[config.mk]
export PLATFORM = asap7
export DESIGN_NAME = alu_bitop_seq
export DESIGN_NICKNAME = d
export VERILOG_FILES = /design/src/rtl/alu_bitop_seq.sv
export SDC_FILE = /design/constraint.sdc
export NUM_CORES = 1
export LEC_CHECK = 0
export BUFFER_PORTS_ARGS = -buffer_cell BUFx4_ASAP7_75t_R
export CORE_MARGIN = 1.5
export CORE_UTILIZATION = 46
export CORNER = BC
export DETAILED_ROUTE_END_ITERATION = 16
export PLACE_DENSITY = 0.66
export RECOVER_POWER = 100
export SYNTH_ARGS = -nofsm -noshare
export SYNTH_HDL_FRONTEND = slang
export SYNTH_SLANG_ARGS = --single-unit
[constraint.sdc]
# times in ps, capacitances in fF
create_clock -name clk -period 225 [get_ports clk]
set_clock_uncertainty 15 [all_clocks]
set_input_delay 33.75 -clock clk [delete_from_list [all_inputs] [get_ports clk]]
set_output_delay 33.75 -clock clk [all_outputs]
set_load 2 [all_outputs]
[src/rtl/alu_bitop_seq.sv]
// alu_bitop_seq
//   Bit-manipulation unit for the CB-prefix BIT/RES/SET operations on one byte.
//   The default build is nibble-serial: the operation takes one M-cycle
//   (IDLE -> CAP -> LO -> HI), and a start in the done cycle chains the next
//   operation with no gap.
//   Build option ALU_BITOP_FAST_EN: CAP/LO/HI collapse into one EXEC state.
//   That build returns a result the cycle after start and can take one
//   operation per cycle.
//
// Ports
//   clk      in   system clock, rising edge
//   reset_n  in   asynchronous active-low reset
//   start    in   request, sampled in IDLE and in the done cycle
//   op       in   [1:0] 00 BIT, 01 RES, 10 SET, 11 reserved (pass-through)
//   bit_sel  in   [2:0] bit index
//   opa      in   [7:0] operand byte
//   busy     out  operation in flight (always 0 in the fast build)
//   done     out  one-cycle completion pulse
//   res      out  [7:0] result byte, held until the next completion
//   res_we   out  result write strobe, RES/SET only
//   flag_z   out  Z flag (inverted tested bit), valid with flag_we
//   flag_n   out  N flag, cleared by BIT
//   flag_h   out  H flag, set by BIT
//   flag_we  out  flag write strobe, BIT only
module alu_bitop_seq (
    input  logic       clk,
    input  logic       reset_n,
    input  logic       start,
    input  logic [1:0] op,
    input  logic [2:0] bit_sel,
    input  logic [7:0] opa,
    output logic       busy,
    output logic       done,
    output logic [7:0] res,
    output logic       res_we,
    output logic       flag_z,
    output logic       flag_n,
    output logic       flag_h,
    output logic       flag_we
);

    localparam logic [1:0] OP_BIT = 2'b00;
    localparam logic [1:0] OP_RES = 2'b01;
    localparam logic [1:0] OP_SET = 2'b10;

`ifdef ALU_BITOP_FAST_EN
    typedef enum logic {S_IDLE, S_EXEC} state_t;
`else
    typedef enum logic [1:0] {S_IDLE, S_CAP, S_LO, S_HI} state_t;
`endif

    state_t     state_q, state_d;
    logic [1:0] op_q, op_d;
    logic [2:0] sel_q, sel_d;
    logic [7:0] opa_q, opa_d;
    logic [7:0] res_q, res_d;
    logic       fz_q, fz_d;
    logic       fn_q, fn_d;
    logic       fh_q, fh_d;
    logic       accept;
    logic       final_cyc;

    // Apply the operation to one nibble; BIT and reserved leave data unchanged.
    function automatic logic [3:0] nib_apply(input logic [1:0] o,
                                             input logic [3:0] a,
                                             input logic [3:0] m);
        case (o)
            OP_RES:  return a & ~m;
            OP_SET:  return a | m;
            default: return a;
        endcase
    endfunction

`ifdef ALU_BITOP_FAST_EN
    logic [7:0] mask;
    logic       tbit;

    always_comb begin
        state_d = state_q;
        op_d    = op_q;
        sel_d   = sel_q;
        opa_d   = opa_q;
        res_d   = res_q;
        fz_d    = fz_q;
        fn_d    = fn_q;
        fh_d    = fh_q;
        mask    = 8'h01 << sel_q;
        tbit    = opa_q[sel_q];
        accept  = 1'b0;
        done    = 1'b0;
        case (state_q)
            S_IDLE: accept = start;
            S_EXEC: begin
                res_d   = {nib_apply(op_q, opa_q[7:4], mask[7:4]),
                           nib_apply(op_q, opa_q[3:0], mask[3:0])};
                done    = 1'b1;
                state_d = S_IDLE;
                accept  = start;
            end
            default: state_d = S_IDLE;
        endcase
        if (done && op_q == OP_BIT) begin
            fz_d = ~tbit;
            fn_d = 1'b0;
            fh_d = 1'b1;
        end
        if (accept) begin
            op_d    = op;
            sel_d   = bit_sel;
            opa_d   = opa;
            state_d = S_EXEC;
        end
    end

    assign busy      = 1'b0;
    assign final_cyc = (state_q == S_EXEC);
`else
    logic [7:0] mask_q, mask_d;
    logic       tbit_q, tbit_d;

    always_comb begin
        state_d = state_q;
        op_d    = op_q;
        sel_d   = sel_q;
        opa_d   = opa_q;
        mask_d  = mask_q;
        tbit_d  = tbit_q;
        res_d   = res_q;
        fz_d    = fz_q;
        fn_d    = fn_q;
        fh_d    = fh_q;
        accept  = 1'b0;
        done    = 1'b0;
        case (state_q)
            S_IDLE: accept = start;
            S_CAP: begin
                mask_d  = 8'h01 << sel_q;
                state_d = S_LO;
            end
            S_LO: begin
                res_d[3:0] = nib_apply(op_q, opa_q[3:0], mask_q[3:0]);
                if (!sel_q[2]) tbit_d = |(opa_q[3:0] & mask_q[3:0]);
                state_d = S_HI;
            end
            S_HI: begin
                res_d[7:4] = nib_apply(op_q, opa_q[7:4], mask_q[7:4]);
                if (sel_q[2]) tbit_d = |(opa_q[7:4] & mask_q[7:4]);
                done    = 1'b1;
                state_d = S_IDLE;
                // A start in the done cycle chains the next operation directly.
                accept  = start;
            end
            default: state_d = S_IDLE;
        endcase
        if (done && op_q == OP_BIT) begin
            fz_d = ~tbit_d;
            fn_d = 1'b0;
            fh_d = 1'b1;
        end
        if (accept) begin
            op_d    = op;
            sel_d   = bit_sel;
            opa_d   = opa;
            state_d = S_CAP;
        end
    end

    // Operand/mask registers are pure data: loaded before use, no reset needed.
    always_ff @(posedge clk) begin
        mask_q <= mask_d;
        tbit_q <= tbit_d;
    end

    assign busy      = (state_q != S_IDLE);
    assign final_cyc = (state_q == S_HI);
`endif

    always_ff @(posedge clk) begin
        op_q  <= op_d;
        sel_q <= sel_d;
        opa_q <= opa_d;
    end

    always_ff @(posedge clk or negedge reset_n) begin
        if (!reset_n) begin
            state_q <= S_IDLE;
            res_q   <= 8'h00;
            fz_q    <= 1'b0;
            fn_q    <= 1'b0;
            fh_q    <= 1'b0;
        end else begin
            state_q <= state_d;
            res_q   <= res_d;
            fz_q    <= fz_d;
            fn_q    <= fn_d;
            fh_q    <= fh_d;
        end
    end

    // The final nibble/flags are presented in the done cycle itself and
    // captured at its end, so res and flags are valid with the strobes.
    assign res     = final_cyc ? res_d : res_q;
    assign flag_z  = final_cyc ? fz_d  : fz_q;
    assign flag_n  = final_cyc ? fn_d  : fn_q;
    assign flag_h  = final_cyc ? fh_d  : fh_q;
    assign res_we  = done && (op_q == OP_RES || op_q == OP_SET);
    assign flag_we = done && (op_q == OP_BIT);

endmodule

Yosys cells after proc, flatten, opt, wreduce, memory -nomap -nowiden
Cells that the tools add are included.
- register bits: 35
- output and inout port bits: 15
- input port bits: 16
- shifts and indexed selects: 1
- bitwise gates (word level): 9
- reductions and logical operators: 10
- multiplexer cells: 18
- eq/ne operators: 5
- operators by type and width (kind ; count):
    $and 4x4->4 ; 4
    $pmux 4 s2 ; 2
    $mux 1 ; 10
    $mux 4 ; 2
    $mux 8 ; 1
    $not 4->4 ; 2
    $or 4x4->4 ; 2
    $reduce_or 4->1 ; 2
    $shl 1x3->8 const A ; 1
    $eq 2x2->1 const B ; 3
    $pmux 2 s3 ; 1
    $eq 2x1->1 const B ; 2
    $logic_not 2->1 ; 2
    $reduce_bool 4->1 ; 1
    $logic_and 1x1->1 ; 2
    $mux 2 ; 1
    $pmux 1 s2 ; 1
    $reduce_bool 2->1 ; 1
    $reduce_or 2->1 ; 1
    $logic_or 1x1->1 ; 1
    $not 1->1 ; 1

Depth between registers and ports, before layout
Gate-level depths: netlist of the first run.
- depth in word-level cells: 7
- gate-level depth with buffers: 6
- mapped depth without buffers: 5

Worst setup path before layout of the first run
Ideal clock, no wire load.
- kind: reg2out
- from: register state_q[0]
- to: output port res[4]
- stages on the path, launching flop included: 6
- buffers on the path: 2
- slack: 36.4 ps
- data arrival time: 139.9 ps
- path through: DFFASRHQNx1 -> OR2x2 -> BUFx6f -> NAND2x1 -> OA31x2 -> BUFx2
- longest elaborated chain between the ends: 3
- ends and longest elaborated chain (element ; RTL line ; source):
    from (decl) ; 52 ; state_t state_q, state_d;
    from (signal assigned) ; 192 ; state_q <= state_d;
    $eq 2x2->1 ; 134 ; case (state_q)
    $mux 4 ; 134 ;
    named net res_d[4] ; 56 ; logic [7:0] res_q, res_d;
    $mux 8 ; 202 ; assign res = final_cyc ? res_d : res_q;
    to (decl) ; 34 ; output logic [7:0] res,
The timed path passes the listed nets, and every way through them passes these cells.

Final worst setup path of the first run
- from: register op_q[1]
- to: output port res[4]
- longest elaborated chain between the ends: 4
- elaborated cells on any way between the ends: 5
- those cells by class: 2 x eq/ne; 3 x mux
- ends and longest elaborated chain (element ; RTL line ; source):
    from (decl) ; 53 ; logic [1:0] op_q, op_d;
    from (signal assigned) ; 179 ; op_q <= op_d;
    $eq 2x2->1 / $eq 2x1->1 (equally long branches) ; 67 ; case (o)
    $pmux 4 s2 (*) ; 67 ;
    $mux 4 (*) ; 134 ;
    $mux 8 (*) ; 202 ;
Every way passes the cells marked *; elsewhere a longest branch is shown, timed or not.

==> reports/qor.yml, run 1 <==
outcome: "completed"
grt_pass1_wl_um: 751
max_freq_ghz: 4.54
h-tree-depth: 2
path_max_fanout: 6
max-slew-margin-rel: 0.839
start_util: 0.478
final_common_cell: "BUFx4"
intPower_mw: 0.916
grt_overflow: 0
cp-startpoint: "op_q[1]"
path_class: "flop to primary output"
setup_viol: 0
wl_m3_um: 220
stdcell_area_um2: 32.2
final_cell_mix: "BUFx4, INVx1, AO21x1, DFFHQNx1, BUFx2"
crit_path_start_kind: "flop"
root_buffer: "BUFx2"
die_h_um: 10.5
yosysWarnings: 1
m2_length_um: 184
wl_per_cell_um: 1.55
port_buffers: 30
grt_setup_unrepaired: "true"
total_power_mw: 1.52
hp-class: "primary input to flop"
ios: 31
cp.required_ps: 176
dr_wl_m4_um: 36
clock-sinks: 35
worstReg2RegEnd: "opa_q[0]"
vias: 1716
grt_pass1_vias: 1665
drt_iter0_markers: 50
reg2reg_depth: 6
clockPowerShare: 0.077
r2r_start: "state_q[0]"
postRouteAntennaNets: 0
synth-seq-area-share: 0.437
rrSetupSlack_ps: 7
place_hpwl_um: 368
p_comb_frac: 0.568
critPathMostFrequentCell: "BUFx6f"
syn_inst: 183
drt-vias-per-instance: 5.90
crit_chain: "BUFx6f > OA21x2 > NOR2x1 > OA31x2 > BUFx6f"
postLayoutSetupSlackWorst_ps: 4.76
cts.path.max_buffers: 2
design.die.area_um2: 110
antenna_cells: 0
tritoncts: "done"
ys_types: 32
synth-main-ff-cell: "DFFHQNx1"
stdcell_count: 291
placed_area_um2: 30.1
dr.pass1.iters: 4
peakVddDrop_v: 0.00713
core_um2: 54.3
pre_cts_ws_ps: 34.4
die_x_um: 10.5
dp_cells: 267
end_kind: "primary output"
endpoint: "res[4]"
n_fill_cell: 285
finalWirelength_um: 452
grt_max_degree: 17
synth_area_um2: 26.0
swShare: 0.397
hold_viol_final: 0
async_flop_share: 0.371
max_cap_viol_count: 0
yosys_register_bits: 35
track_usage: 0.0520
drive_above_1_share: 0.392
regArea_um2: 11.4
critPathMaxStageDelay_ps: 54
cts_buffers: 5
slew_violations: 0
drc: 0
clock_latency_ps: 37
rows: 27
whs_ps: 6.28
fin_crit_sh: 0.979
cp_slowest_cell: "DFFHQNx2"
worst_pin_slew_ps: 51.6
nets: 252
avgSynthCellArea_um2: 0.142
netSwitchingPower_mw: 0.602
leakage_nw: 16.9
seqPwrFrac: 0.355
power_per_cell_area_nw_per_um2: 47100
clk_pin_slew_ps: 23
crit_arrival_ps: 171
area_growth_syn_to_layout_pct: 24.2
place_congestion: 0.515
multi_input_comb_area_um2: 12.1
period_minus_slack_ps: 220
==> how the worst min path moves through the flow <==
stage | depth (start not counted) | slack, ps | endpoint | start
finish | 3 | 6 | sel_q[1] | bit_sel[1]
CTS | 3 | 5 | sel_q[1] | bit_sel[1]
detailed placement | 1 | 22 | fh_q | fh_q
global placement | 1 | 20 | fh_q | fh_q
floorplan | 0 | 2 | fh_q | reset_n
global route | 3 | 5 | sel_q[1] | bit_sel[1]
==> state kept, by name, summed over array words and instances, names as in the netlist <==
name and count:
fh_q 1, fn_q 1, fz_q 1, mask_q 8, op_q 2, opa_q 8, res_q 8, sel_q 3
state_q 2, tbit_q 1
==> cell type report <==
cell class,instances,share of cell area
multi-input combinational,106,0.375
sequential,35,0.352
timing repair buffer,50,0.152
tap,54,0.0488
inverter,25,0.0371
tie,13,0.0176
clock buffer,6,0.0136
clock inverter,2,0.00362
==> routing by layer <==
| metal | vias up | track usage | part of all wire |
|---|---|---|---|
| M1 | 708 | - | - |
| M2 | 920 | 0.110 | 0.41 |
| M3 | 73 | 0.102 | 0.49 |
| M4 | 15 | 0.0256 | 0.080 |
| M5 | 0 | 0.0151 | 0.024 |
| M6 | 0 | 0 | 0 |
| M7 | - | 0 | 0 |
==> logic make-up after synthesis <==
kind of cell | Yosys count | share of synthesized area
other cells | 1 | 0.00169
buf+inv | 41 | 0.0983
simple gates | 36 | 0.129
flops | 35 | 0.437
fa+ha+maj | 1 | 0.00506
compound gates | 67 | 0.316
xor+xnor | 2 | 0.0129
==> synthesized netlist by cell type (2+ instances only) <==
master	count	area (um^2)
AOI21x1	10	1.17
BUFx3	2	0.175
OAI21x1	2	0.233
OAI22x1	5	0.729
BUFx6f	2	0.292
DFFASRHQNx1	13	4.93
NAND2x1	9	0.787
AND5x1	3	0.350
AO221x1	2	0.292
AND3x1	6	0.525
OA31x2	9	1.97
INVx3	2	0.146
NOR2x1	9	0.787
AO22x1	2	0.262
AND2x2	4	0.350
AO21x1	21	1.84
OA21x2	14	1.43
INVx1	22	0.962
DFFHQNx1	22	6.42
BUFx2	12	0.875
==> worst max-delay path: cells and delay by family (launching register included) <==
| kind | cells | cell delay [ps] |
|---|---|---|
| AND/OR/NAND/NOR | 1 | 8 |
| flip-flops | 1 | 54 |
| AO/OA/AOI/OAI | 2 | 40 |
| buffers and inverters | 2 | 31 |
==> per-stage QoR <==
stage                     TNS, ps  utilization
after global routing       -0.822        0.593
after CTS                       0        0.590
after detailed placement        0        0.554
final                           0        0.593
after global placement          0        0.554
after floorplan                 0            -
==> power by group through the flow <==
stage | clock network [mW] | logic [mW] | registers [mW]
4_1_cts | 0.119 | 0.852 | 0.541
6_report | 0.118 | 0.862 | 0.539
3_3_place_gp | 0 | 0.800 | 0.546
5_1_grt | 0.126 | 0.896 | 0.547
3_5_place_dp | 0 | 0.807 | 0.549
2_1_floorplan | 0 | 0.706 | 0.533
==> timing repair <==
action	in CTS	in global routing
setup buffers	4	2
endpoints found under the setup margin	6	6
endpoints found under the hold margin	21	0
hold buffers	10	0
pin swaps	0	4
resized for setup	10	9
Power figures use the tool's default switching activity.
==> run 2: changes to the inputs <==
Settings changed: CORE_UTILIZATION 46 to 25, PLACE_DENSITY 0.66 to 0.41.
==> reports/qor.yml, run 2 (same netlist as run 1, synthesis figures left out) <==
rrSetupSlack_ps: 11
cts_buffers: 5
power_per_cell_area_nw_per_um2: 47600
hp-class: "primary input to flop"
pre_cts_ws_ps: 27.9
drt-vias-per-instance: 5.55
peakVddDrop_v: 0.0130
max_cap_viol_count: 0
placed_area_um2: 31.0
worstReg2RegEnd: "opa_q[4]"
stdcell_count: 319
clk_pin_slew_ps: 25
n_fill_cell: 505
postLayoutSetupSlackWorst_ps: 1.93
crit_arrival_ps: 174
drt_iter0_markers: 38
grt_max_degree: 17
reg_top3: "mask_q: 8 flops, opa_q: 8 flops, res_q: 8 flops"
max-slew-margin-rel: 0.776
max_freq_ghz: 4.48
reg2reg_depth: 5
slew_violations: 0
clock-sinks: 35
end_kind: "primary output"
setup_viol: 0
root_buffer: "BUFx2"
period_minus_slack_ps: 223
path_class: "flop to primary output"
area_growth_syn_to_layout_pct: 30.7
stdcell_area_um2: 33.9
antenna_cells: 0
die_h_um: 13.2
whs_ps: 4.44
h-tree-depth: 2
min_path_cells: 3
hold_viol_final: 0
drc: 0
grt_setup_unrepaired: "true"
crit_path_start_kind: "flop"
grt_pass1_wl_um: 873
grt_overflow: 0
utilization: 0.334
track_usage: 0.0392
path_max_fanout: 4
leakage_nw: 17.9
start_util: 0.256
place_congestion: 0.488
clock_latency_ps: 40
ios: 31
r2r_start: "state_q[0]"
vias: 1770
final_cell_mix: "BUFx2, BUFx4, INVx1"
place_hpwl_um: 415
rows: 37
tritoncts: "done"
cp.required_ps: 176
port_buffers: 30
fin_crit_sh: 0.991
dp_cells: 290
core_um2: 101
endpoint: "res[5]"
nets: 260
drive_above_1_share: 0.420
dr.pass1.iters: 2
postRouteAntennaNets: 0
wl_per_cell_um: 1.70
cp-startpoint: "state_q[1]"
outcome: "completed"
finalWirelength_um: 541
die_x_um: 13.2
cts.path.max_buffers: 2
design.die.area_um2: 174
worst_pin_slew_ps: 71.8
grt_pass1_vias: 1714
## run 2: cell types whose count changed in the layout (fill, tap and decap cells not counted)
cell,delta
BUFx2,+8
BUFx24,+1
BUFx3,+1
BUFx4,-1
BUFx4f,+1
BUFx6f,-1
INVx1,-1
INVx3,-1
NOR2x1,-1
NOR2x2,+1
OR2x6,+1
## run 2: what timing repair did
action,4_1_cts,5_1_grt
hold buffers,10,0
setup endpoints to repair,8,7
hold endpoints to repair,21,0
pin swaps,2,0
setup buffers,8,2
cloned,1,0
gates resized for setup,7,6
## run 2: final cells by class
cell class | count | area (um^2) | area share
tie | 13 | 0.569 | 0.0168
multi-input combinational | 107 | 12.3 | 0.364
inverter | 25 | 1.20 | 0.0353
clock buffer | 8 | 0.948 | 0.0279
timing repair buffer | 57 | 5.35 | 0.158
tap | 74 | 2.16 | 0.0636
sequential | 35 | 11.4 | 0.335
## run 2: worst max-delay path, stage by stage (launching register included)
cell	delay, ps
DFFASRHQNx1	54
BUFx2	22
OR2x6	21
OA31x2	18
BUFx4	20
## run 2: routing by layer
layer / track usage / share of wire / routed length (um) / vias up
M1: - / - / - / 726
M2: 0.0910 / 0.46 / 248 / 965
M3: 0.0688 / 0.44 / 237 / 60
M4: 0.0159 / 0.063 / 34 / 19
M5: 0.0175 / 0.041 / 22 / 0
M6: 0 / 0 / 0 / 0
M7: 0 / 0 / 0 / -
## run 2: how the worst min path moves through the flow
stage	from	end	slack, ps
after floorplan	reset_n	fh_q	2
after global placement	fh_q	fh_q	20
after detailed placement	fh_q	fh_q	20
after CTS	bit_sel[0]	sel_q[0]	4
after global routing	bit_sel[1]	sel_q[1]	3
final	bit_sel[0]	sel_q[0]	4
## run 2: where the power goes
| group | internal, mW | switching [mW] | total (mW) |
|---|---|---|---|
| Combinational | 0.469 | 0.423 | 0.892 |
| Clock | 0.100 | 0.0814 | 0.181 |
| Sequential | 0.429 | 0.111 | 0.540 |
## run 2: per-stage QoR
| stage | TNS [ps] | power, mW |
|---|---|---|
| 3_5_place_dp | 0 | 1.38 |
| 2_1_floorplan | 0 | 1.24 |
| 4_1_cts | 0 | 1.62 |
| 5_1_grt | -22.3 | 1.68 |
| 3_3_place_gp | 0 | 1.38 |
| 6_report | 0 | 1.61 |
==> run 3: changes to the inputs <==
Settings changed: SETUP_SLACK_MARGIN from default to 10.0.
Clock period 225 ps to 280 ps, I/O delays scaled along.
==> reports/qor.yml, run 3 (same netlist as run 1, synthesis figures left out) <==
leakage_nw: 15.3
nets: 238
hp-class: "primary input to flop"
multi_input_comb_area_um2: 12.0
antenna_cells: 0
die_h_um: 13.2
rows: 37
final_common_cell: "BUFx4"
n_fill_cell: 496
ios: 31
outcome: "completed"
cts_buffers: 5
drt-vias-per-instance: 5.56
area_growth_syn_to_layout_pct: 20.2
max_freq_ghz: 3.86
h-tree-depth: 2
cts.path.max_buffers: 2
cp.required_ps: 223
grt_overflow: 0
core_um2: 101
stdcell_area_um2: 31.2
fin_crit_sh: 0.926
port_buffers: 30
postRouteAntennaNets: 0
grt_max_degree: 17
peakVddDrop_v: 0.00905
path_max_fanout: 9
grt_pass1_wl_um: 834
tritoncts: "done"
path_class: "flop to primary output"
setup_viol: 0
drc: 0
drt_iter0_markers: 29
max_cap_viol_count: 0
dr.pass1.iters: 3
final_cell_mix: "BUFx4, INVx1, DFFHQNx1"
clock-sinks: 35
clock_latency_ps: 38
place_congestion: 0.505
vias: 1647
max-slew-margin-rel: 0.782
track_usage: 0.0371
hold_viol_final: 0
drive_above_1_share: 0.338
design.die.area_um2: 174
crit_arrival_ps: 202
min_path_cells: 2
slew_violations: 0
die_x_um: 13.2
period_minus_slack_ps: 259
power_per_cell_area_nw_per_um2: 37300
end_kind: "primary output"
setup_tns_ps: 0
root_buffer: "BUFx2"
wl_per_cell_um: 1.74
grt_pass1_vias: 1656
finalWirelength_um: 514
reg2reg_depth: 5
place_hpwl_um: 411
clk_pin_slew_ps: 24
start_util: 0.256
crit_path_start_kind: "flop"
grt_setup_unrepaired: "false"
worst_pin_slew_ps: 69.7
placed_area_um2: 30.7
reg_top3: "mask_q: 8 flops, opa_q: 8 flops, res_q: 8 flops"
regArea_um2: 11.3
run 3: repair_timing:
action | 4_1_cts | 5_1_grt
resized for setup | 0 | 0
setup buffers | 0 | 0
hold buffers | 2 | 0
hold endpoints to repair | 13 | 0
run 3: stage by stage:
step / setup slack [ps] / instances / power (mW) / hold WS, ps / util
final: 20.9 / 296 / 1.16 / 4.98 / 0.308
after global routing: 12.3 / 296 / 1.22 / 2.39 / 0.308
after CTS: 29.9 / 296 / 1.19 / 3.68 / 0.310
after detailed placement: 75.6 / 287 / 1.10 / 20.8 / 0.303
after global placement: 76.8 / 287 / 1.10 / 20.9 / 0.303
after floorplan: 83.1 / 195 / 0.995 / 10.1 / -
run 3: final timing paths:
check / startpoint / to / slack [ps]
setup / recovery: op_q[1] / flag_n / 21
hold / removal: opa[3] / opa_q[3] / 5
setup reg to reg: state_q[0] / opa_q[0] / 76
hold reg to reg: fh_q / fh_q / 21
max in group asynchronous: reset_n / res_q[2] / 221
min in group asynchronous: reset_n / fh_q / 17
run 3: final cells by class:
cell class | count | share of cell area
clock inverters | 1 | 0.00234
clock buffers | 6 | 0.0154
multi-input cells | 106 | 0.383
tie cells | 13 | 0.0182
repair buffers | 36 | 0.112
flip-flops and latches | 35 | 0.364
inverters | 25 | 0.0360
well taps | 74 | 0.0692
run 3: where the power goes:
part | internal (mW) | switching [mW]
logic | 0.316 | 0.317
clock network | 0.0347 | 0.0630
registers | 0.344 | 0.0880
run 3: layer usage:
metal | up-vias | routed length (um) | track usage
M4 | 17 | 25 | 0.0132
M2 | 896 | 246 | 0.0903
M6 | 0 | 0 | 0
M3 | 55 | 222 | 0.0642
M5 | 0 | 20 | 0.0152
M7 | - | 0 | 0
M1 | 679 | - | -
run 3: critical path, cell delays in order, from the launching register on:
cell	delay (ps)
DFFHQNx1	55
BUFx2	32
AND2x2	21
NAND2x1	17
INVx3	8
NOR2x1	9
BUFx4	20
